==> src/rtl/mesh_router_param.sv <==
// Parametrised five-port XY mesh router: per-input FIFOs, per-output round-robin
// arbitration with credit flow control, and a registered crossbar. Ports N=0,S=1,E=2,W=3,L=4.
module mesh_router_param #(
  parameter int         DATA_W  = 16,
  parameter int         COORD_W = 4,
  parameter int         DEPTH   = 4,
  parameter int         XCOORD  = 0,
  parameter int         YCOORD  = 0,
  parameter logic [4:0] PORT_EN = 5'b11111
) (
  input  logic                clk,
  input  logic                rst,
  input  logic [4:0]          in_valid,
  input  logic [5*DATA_W-1:0] in_data,
  output logic [4:0]          credit_out,
  output logic [4:0]          out_valid,
  output logic [5*DATA_W-1:0] out_data,
  input  logic [4:0]          credit_in,
  output logic [4:0]          err_overflow,
  output logic [4:0]          err_noroute
);
  // Handshake: a flit is transferred on every cycle in_valid/out_valid is high; there is
  // no ready. Back-pressure is purely credit-based: one credit pulse per freed FIFO slot.

  localparam int PW = $clog2(DEPTH);
  localparam int CW = $clog2(DEPTH) + 1;
  localparam logic [CW-1:0]      FULL_C = CW'(DEPTH);
  localparam logic [COORD_W-1:0] MY_X   = COORD_W'(XCOORD);
  localparam logic [COORD_W-1:0] MY_Y   = COORD_W'(YCOORD);

  logic [DATA_W-1:0] mem_q [5][DEPTH];
  logic [PW-1:0]     wr_ptr_q [5];
  logic [PW-1:0]     wr_ptr_d [5];
  logic [PW-1:0]     rd_ptr_q [5];
  logic [PW-1:0]     rd_ptr_d [5];
  logic [CW-1:0]     count_q  [5];
  logic [CW-1:0]     count_d  [5];
  logic [CW-1:0]     credit_q [5];
  logic [CW-1:0]     credit_d [5];
  logic [2:0]        rr_ptr_q [5];
  logic [2:0]        rr_ptr_d [5];
  logic [DATA_W-1:0] out_data_q [5];
  logic [DATA_W-1:0] out_data_d [5];
  logic [4:0]        out_valid_q, out_valid_d;
  logic [4:0]        credit_out_q, credit_out_d;
  logic [4:0]        err_ovf_q, err_ovf_d;
  logic [4:0]        err_nr_q, err_nr_d;

  logic [DATA_W-1:0] head [5];
  logic [2:0]        tgt [5];
  logic [4:0]        req [5];
  logic [3:0]        pick [5];
  logic [2:0]        grant_idx [5];
  logic [4:0]        grant_v;
  logic [4:0]        nonempty, full, noroute, pop, push;

  function automatic logic [2:0] xy_route(input logic [DATA_W-1:0] flit);
    logic [COORD_W-1:0] dx;
    logic [COORD_W-1:0] dy;
    logic [2:0]         r;
    dx = flit[2*COORD_W-1:COORD_W];
    dy = flit[COORD_W-1:0];
    if (dx > MY_X)      r = 3'd2;
    else if (dx < MY_X) r = 3'd3;
    else if (dy > MY_Y) r = 3'd0;
    else if (dy < MY_Y) r = 3'd1;
    else                r = 3'd4;
    return r;
  endfunction

  // Returns {found, index}; search starts at ptr and wraps modulo 5.
  function automatic logic [3:0] rr_pick(input logic [4:0] rq, input logic [2:0] ptr);
    logic [3:0] r;
    int         idx;
    r = 4'b0;
    for (int k = 0; k < 5; k++) begin
      idx = (int'(ptr) + k) % 5;
      if (!r[3] && rq[idx]) r = {1'b1, 3'(idx)};
    end
    return r;
  endfunction

  always_comb begin
    for (int i = 0; i < 5; i++) begin
      head[i]     = mem_q[i][rd_ptr_q[i]];
      tgt[i]      = xy_route(head[i]);
      nonempty[i] = PORT_EN[i] && (count_q[i] != '0);
      full[i]     = (count_q[i] == FULL_C);
      noroute[i]  = nonempty[i] && !PORT_EN[tgt[i]];
    end
    for (int o = 0; o < 5; o++) begin
      for (int i = 0; i < 5; i++) begin
        req[o][i] = nonempty[i] && (tgt[i] == 3'(o)) && PORT_EN[o] && (credit_q[o] != '0);
      end
    end
    // A head with no existing target is discarded so it cannot block its FIFO.
    pop = noroute;
    for (int o = 0; o < 5; o++) begin
      pick[o]      = rr_pick(req[o], rr_ptr_q[o]);
      grant_v[o]   = pick[o][3];
      grant_idx[o] = pick[o][2:0];
      if (grant_v[o]) pop[grant_idx[o]] = 1'b1;
    end
  end

  always_comb begin
    for (int i = 0; i < 5; i++) begin
      push[i]      = in_valid[i] && PORT_EN[i] && (!full[i] || pop[i]);
      err_ovf_d[i] = err_ovf_q[i] | (in_valid[i] && PORT_EN[i] && full[i] && !pop[i]);
      err_nr_d[i]  = err_nr_q[i] | noroute[i];
      wr_ptr_d[i]  = wr_ptr_q[i] + PW'(push[i]);
      rd_ptr_d[i]  = rd_ptr_q[i] + PW'(pop[i]);
      count_d[i]   = count_q[i] + CW'(push[i]) - CW'(pop[i]);
    end
    for (int o = 0; o < 5; o++) begin
      credit_d[o] = credit_q[o];
      if (grant_v[o] && !credit_in[o])
        credit_d[o] = credit_q[o] - CW'(1);
      else if (!grant_v[o] && credit_in[o] && (credit_q[o] != FULL_C))
        credit_d[o] = credit_q[o] + CW'(1);
      rr_ptr_d[o]    = rr_ptr_q[o];
      if (grant_v[o]) rr_ptr_d[o] = (grant_idx[o] == 3'd4) ? 3'd0 : grant_idx[o] + 3'd1;
      out_valid_d[o] = grant_v[o];
      out_data_d[o]  = grant_v[o] ? head[grant_idx[o]] : '0;
    end
    credit_out_d = pop;
  end

  always_ff @(posedge clk) begin
    if (!rst) begin
      for (int i = 0; i < 5; i++) begin
        wr_ptr_q[i]   <= '0;
        rd_ptr_q[i]   <= '0;
        count_q[i]    <= '0;
        credit_q[i]   <= FULL_C;
        rr_ptr_q[i]   <= '0;
        out_data_q[i] <= '0;
      end
      out_valid_q  <= '0;
      credit_out_q <= '0;
      err_ovf_q    <= '0;
      err_nr_q     <= '0;
    end else begin
      for (int i = 0; i < 5; i++) begin
        wr_ptr_q[i]   <= wr_ptr_d[i];
        rd_ptr_q[i]   <= rd_ptr_d[i];
        count_q[i]    <= count_d[i];
        credit_q[i]   <= credit_d[i];
        rr_ptr_q[i]   <= rr_ptr_d[i];
        out_data_q[i] <= out_data_d[i];
      end
      out_valid_q  <= out_valid_d;
      credit_out_q <= credit_out_d;
      err_ovf_q    <= err_ovf_d;
      err_nr_q     <= err_nr_d;
    end
  end

  // Storage has no reset; emptiness is carried entirely by the pointers and count.
  always_ff @(posedge clk) begin
    for (int i = 0; i < 5; i++) begin
      if (push[i]) mem_q[i][wr_ptr_q[i]] <= in_data[i*DATA_W +: DATA_W];
    end
  end

  always_comb begin
    out_data = '0;
    for (int o = 0; o < 5; o++) begin
      if (PORT_EN[o]) out_data[o*DATA_W +: DATA_W] = out_data_q[o];
    end
  end

  assign out_valid    = out_valid_q & PORT_EN;
  assign credit_out   = credit_out_q & PORT_EN;
  assign err_overflow = err_ovf_q & PORT_EN;
  assign err_noroute  = err_nr_q & PORT_EN;

endmodule
==> config.mk <==
export PLATFORM = asap7
export DESIGN_NAME = mesh_router_param
export DESIGN_NICKNAME = d
export VERILOG_FILES = /design/src/rtl/mesh_router_param.sv
export SDC_FILE = /design/constraint.sdc
export NUM_CORES = 1
export LEC_CHECK = 0
export BUFFER_PORTS_ARGS = -buffer_cell BUFx3_ASAP7_75t_R
export CORE_MARGIN = 1
export CORE_UTILIZATION = 59
export CORNER = TC
export DETAILED_ROUTE_END_ITERATION = 7
export PLACE_DENSITY = 0.8
export SYNTH_ARGS = -nofsm -noshare
export SYNTH_HDL_FRONTEND = slang
export SYNTH_SLANG_ARGS = --single-unit
==> constraint.sdc <==
# times in ps, capacitances in fF
create_clock -name clk -period 941 [get_ports clk]
set_input_delay 141.15 -clock clk [delete_from_list [all_inputs] [get_ports clk]]
set_output_delay 141.15 -clock clk [all_outputs]
set_load 0.5 [all_outputs]
==> run summary, run 1 <==
RSZ-0062 raised after global routing -> no
Routed wire length -> 7990 um
Data arrival, critical path -> 922 ps
Worst Hold Class -> reg -> reg
Avg WL per Cell -> 2.56 um
Post-synth top flop -> DFFHQNx1
WS Path Type -> reg -> reg
Top cell type's share of synthesized area -> 35.9%
Biggest cell delay along the critical path -> 107 ps
Ports -> 192
Clock latency on the worst-skew pair -> 101 ps
Max Cap Viol -> 0
CP dominant cell by count -> XNOR2x2
Ant. Diodes -> 0
CTS Buffer Depth -> 3
Share of cells above drive strength 1 -> 32.4%
Setup_tns -> 0 ps
Global-route wire length before repair -> 12100 um
Critical path startpoint category -> flop
Worst hold margin -> 57.6 ps
Crit path required time -> 1024 ps
CTS buffer count -> 24
Mapped Area -> 353 um^2
DR vias/cell -> 8.33
Synth unique cells -> 49
Layout area overhead -> 5.16%
Total grt overflow -> 0
Vias -> 26000
Post-synthesis async set-or-reset flop share -> 0%
Die width -> 26.4 um
FILL cells -> 2988
Fin crit share -> 89.2%
DRT antenna net count -> 0
Status -> finished, final reports clean
Placed cell area -> 359 um^2
Post-route cell area -> 371 um^2
Iter 0 DRT Violations -> 612
Final Hold Viols -> 0
Final #Nets -> 3022
Die span in y -> 26.4 um
DRC viols -> 0
Post-CTS Setup Bufs -> 0
Cell Rows -> 90
M2 GRT Util -> 30.3%
Syn Inst Count -> 2884
Root buffer cell -> BUFx8
Slew Limit Fails -> 0
Vias in the first global route -> 23400
Hold_buf cts -> 0
Dpl hpwl -> 5780 um
M4 usage -> 2.74%
Yosys warning total -> 8
Synth area leader -> DFFHQNx1
Flop2flop setup slack -> 102 ps
Clk_skew -> 13.4 ps
Resize count post-CTS -> 0
Port Buffer Count -> 150
M3 usage -> 27.7%
Max Fanout on Critical Path -> 42
FF+latch count, synth -> 434
Count leader, synth -> DFFHQNx1
CP endpoint kind -> flop
Total track usage -> 13.2%
RePlAce Congestion -> 0.645
Core area -> 593 um^2
DR pass1 iterations -> 7
Crit path cell chain -> BUFx6f, NAND2x1, OA211x2, OR4x1, OR2x2, OR3x1, AOI22x1, OA31x2, AND5x2, AOI221x1, OR3x1, NAND2x1, XNOR2x2, AND2x2, FAx1, XNOR2x2, XNOR2x2, AND2x2
Largest net degree at the start of global routing -> 52
CTS tree -> built
Reg clk slew, reported paths -> 19 ps
Die area -> 700 um^2
Synth area leaders -> DFFHQNx1 36%, NAND2x1 8.3%, OA21x2 7.6%
Finish-stage setup viols -> 0
Slew margin rel. -> 23.7%
CTS H-tree lvls -> 1
CP max stage cell -> DFFHQNx2
Sinks on Clock Net -> 434
Part of the Yosys area used for sequential elements -> 35.9%
Minimum clock period -> 839 ps
Commonest cells post-synth -> 434 x DFFHQNx1, 334 x NAND2x1, 328 x INVx1
Fmax -> 1190 MHz
Starting density of the core -> 59.5%
Global route hottest layer -> M2
Mapped Avg Cell Area -> 0.122 um^2
Final design utilization -> 62.5%
Worst-Margin Slew -> 244 ps
-- placed cells by master (no fill, tap or decap), types with 5 or more instances in the layout --
cell	instances
AND2x2	82
AND3x1	112
AND4x1	35
AO211x2	11
AO21x1	216
AO21x2	33
AO221x1	16
AO22x1	26
AO31x2	15
AOI211x1	6
AOI21x1	34
AOI221x1	9
AOI22x1	12
BUFx16f	22
BUFx3	179
DFFHQNx1	429
DFFHQNx2	5
FAx1	5
INVx1	328
INVx2	5
NAND2x1	334
NOR2x1	109
NOR3x1	10
OA211x2	192
OA21x2	263
OA31x2	8
OAI21x1	45
OR2x2	60
OR3x1	132
OR4x1	70
TIELOx1	51
XNOR2x2	33
XOR2x2	6
-- kinds of logic (layout without fill, tap and decap cells) --
| kind of cell | count (synthesis) | count (layout) | synth area share (%) |
|---|---|---|---|
| simple gates | 959 | 959 | 24.6 |
| compound gates | 895 | 895 | 28.4 |
| buf+inv | 549 | 557 | 8.93 |
| flops | 434 | 434 | 35.9 |
| xor+xnor | 39 | 39 | 1.77 |
| fa+ha+maj | 7 | 7 | 0.364 |
| other cells | 1 | 51 | 0.0124 |
-- worst max-delay path, delay by kind of cell, from the launching register on --
family	cells	cell delay, ps
AO/OA/AOI/OAI	4	156
flip-flops	1	107
AND/OR/NAND/NOR	9	342
buffers and inverters	1	52
XOR/XNOR	3	114
adder cells (fa/ha/maj)	1	23
-- registers in the layout (all words and copies together), names as in the netlist --
signal        count
out_data_q       48
mem_q           320
rd_ptr_q         10
count_q          15
err_overflow      5
wr_ptr_q         10
credit_q          9
rr_ptr_q          9
out_valid         3
credit_out        5
-- layer usage --
metal	up-vias	routed length, um
M1	9865	-
M2	13900	2740
M3	1975	3890
M4	276	990
M5	12	351
M6	2	9
M7	-	0
-- stage by stage --
step	setup slack [ps]	instances
after floorplan	205	2934
after global placement	118	3079
after detailed placement	107	3079
after CTS	109	3122
after global routing	70.3	3122
final	102	3122
-- cell type report --
cell class | count | area, um^2 | area share, %
flip-flops and latches | 434 | 127 | 34.1
well taps | 180 | 5.25 | 1.42
clock buffers | 34 | 9.55 | 2.57
tie cells | 51 | 2.23 | 0.601
repair buffers | 181 | 16.0 | 4.30
multi-input cells | 1900 | 195 | 52.5
clock inverters | 9 | 2.03 | 0.546
inverters | 333 | 14.6 | 3.95
-- worst paths after layout --
kind / startpoint / to / depth (start not counted)
worst min register to register: err_overflow[4] / err_overflow[4] / 1
worst max-delay path: rd_ptr_q[0][7] / count_q[0][8] / 18
worst max register to register: rd_ptr_q[0][7] / count_q[0][8] / 18
worst min-delay path: err_overflow[4] / err_overflow[4] / 1
Power of run 1 is not shown: default switching activity piles up to over one toggle a cycle in this logic, so the estimate is an artifact.
==> run 2: changes to the inputs <==
--- a/config.mk
+++ b/config.mk
@@ -9,6 +9,7 @@
 export CORE_MARGIN = 1
 export CORE_UTILIZATION = 59
 export CORNER = TC
+export CTS_BUF_LIST = BUFx8_ASAP7_75t_R
 export DETAILED_ROUTE_END_ITERATION = 7
 export PLACE_DENSITY = 0.8
 export SYNTH_ARGS = -nofsm -noshare
==> run 2 against run 1 <==
Maximum frequency is 0.90% lower. First-iteration DRC count is 6.4% higher. Critical path type unchanged. Setup slack worse by 7.7 ps. Via count is 0.70% higher. Clock skew is 4.2 ps lower. Wire length is 1.1% higher. Final cell count is 1.7% higher. Critical path depth is 1 lower. Global-route usage is 0.22 points higher. Sequential share of layout area is 0.19 points lower. Sequential cell count stayed put. Die area stayed put.
==> run summary, run 2 (same netlist as run 1, synthesis figures left out) <==
WP depth -> 17 (-1)
Crit path required time -> 1015 ps (-9 ps)
Avg WL per Cell -> 2.54 um (-0.59%)
CTS Buffer Depth -> 3 (unchanged)
Critical path startpoint category -> flop
CP bufs+invs -> 1 (unchanged)
Resize count post-CTS -> 0 (unchanged)
Total grt overflow -> 0 (unchanged)
CTS buffer count -> 52 (+120%)
Routed wl M3 -> 3910 um (+0.59%)
Reg2reg end -> count_q[0][8]
Clock latency on the worst-skew pair -> 93 ps (-8 ps)
Crit path to -> count_q[0][8]
Iter 0 DRT Violations -> 651 (+6.4%)
Flop2flop setup slack -> 94 ps (-8 ps)
DR pass1 iterations -> 7 (unchanged)
DR vias/cell -> 8.25 (-1.0%)
CP endpoint kind -> flop
Die width -> 26.4 um (unchanged)
Slew margin rel. -> 22.3% (-1.4 points)
Die area -> 700 um^2 (unchanged)
Worst-Margin Slew -> 249 ps (+4.35 ps)
CP dominant cell by count -> XNOR2x2
Vias in the first global route -> 23800 (+1.4%)
Data arrival, critical path -> 921 ps (-2 ps)
Reg2Reg Depth -> 17 (-1)
Final Hold Viols -> 0 (unchanged)
Total track usage -> 13.5% (+0.22 points)
Final #Nets -> 3050 (+0.93%)
Fmax -> 1180 MHz (-0.90%)
Port Buffer Count -> 150 (unchanged)
Core area -> 593 um^2 (unchanged)
Slew Limit Fails -> 0 (unchanged)
Setup_tns -> 0 ps (unchanged)
DRC viols -> 0 (unchanged)
Routed wire length -> 8080 um (+1.1%)
Post-CTS Setup Bufs -> 0 (unchanged)
Vias -> 26200 (+0.70%)
Hold_buf cts -> 0 (unchanged)
Global-route wire length before repair -> 12300 um (+1.2%)
Starting density of the core -> 59.5% (unchanged)
M4 routed WL -> 1020 um (+3.4%)
Clk_skew -> 9.24 ps (-4.17 ps)
Finish-stage setup viols -> 0 (unchanged)
Share of cells above drive strength 1 -> 32.9% (+0.55 points)
WS Path Type -> reg -> reg
Root buffer cell -> BUFx8
Dpl hpwl -> 5780 um (unchanged)
RSZ-0062 raised after global routing -> no
CP max stage cell -> DFFHQNx2
Worst Hold Class -> reg -> reg
Most frequent cells in the layout -> 429 x DFFHQNx1, 348 x INVx1, 334 x NAND2x1
Ant. Diodes -> 0 (unchanged)
DRT M2 WL -> 2760 um (+0.62%)
Fin crit share -> 90.0% (+0.81 points)
Max Fanout on Critical Path -> 42 (unchanged)
Die span in y -> 26.4 um (unchanged)
Critical Path Start -> rd_ptr_q[0][7]
CTS H-tree lvls -> 2 (+1)
Largest net degree at the start of global routing -> 52 (unchanged)
RePlAce Congestion -> 0.645 (unchanged)
CTS tree -> built
Max Cap Viol -> 0 (unchanged)
Max reg flops -> 320 (unchanged)
Status -> finished, final reports clean
Reg clk slew, reported paths -> 15 ps (-4 ps)
Minimum clock period -> 847 ps (+7.66 ps)
Worst r2r src -> rd_ptr_q[0][7]
Ports -> 192 (unchanged)
Layout area overhead -> 5.75%
Biggest cell delay along the critical path -> 107 ps (about the same)
Commonest non-fill, non-tap cell in the layout -> DFFHQNx1
Cell family with most CP delay -> simple AND/OR/NAND/NOR gates
Sinks on Clock Net -> 434 (unchanged)
DRT antenna net count -> 0 (unchanged)
Crit path cell chain -> BUFx6f, OA211x2, OR4x1, OR2x2, OR3x1, AOI22x1, OA31x2, AND5x2, AOI221x1, OR3x1, NAND2x1, XNOR2x2, AND2x2, FAx1, XNOR2x2, XNOR2x2, AND2x2
Cell Rows -> 90 (unchanged)
-- run 2: metal layers --
metal	share of wire (%)	vias up	track usage, %
M6	0	0	0
M2	34	14000	29.9
M4	13	335	3.63
M5	4.7	4	3.98
M7	0	-	0
M1	-	9947	-
M3	48	1948	28.0
-- run 2: metrics by stage --
| stage | setup slack, ps | hold WS, ps | area (um^2) | utilization (%) | std cells |
|---|---|---|---|---|---|
| 6_report | 94.0 | 58.1 | 373 | 62.9 | 3176 |
| 5_1_grt | 73.8 | 59.4 | 373 | 62.9 | 3176 |
| 4_1_cts | 108 | 56.9 | 373 | 62.9 | 3176 |
| 3_5_place_dp | 107 | 56.8 | 359 | 60.6 | 3079 |
| 3_3_place_gp | 118 | 55.1 | 359 | 60.6 | 3079 |
| 2_1_floorplan | 205 | 52.0 | 355 | - | 2934 |
-- run 2: how the worst min path moves through the flow --
stage	start	end	cells after the start
after floorplan	err_overflow[4]	err_overflow[4]	1
after global placement	err_overflow[4]	err_overflow[4]	1
after detailed placement	err_overflow[4]	err_overflow[4]	1
after CTS	err_overflow[4]	err_overflow[4]	1
after global routing	err_overflow[4]	err_overflow[4]	1
final	err_overflow[4]	err_overflow[4]	1
-- run 2: area by class of cell --
class                      count  area (um^2)
fill                        3010          220
multi-input combinational   1900          195
sequential                   434          127
timing repair buffer         181         16.0
inverter                     333         14.6
clock buffer                  70         12.2
tap                          180         5.25
tie                           51         2.23
clock inverter                27         1.41
Power of run 2 is left out for the same reason.
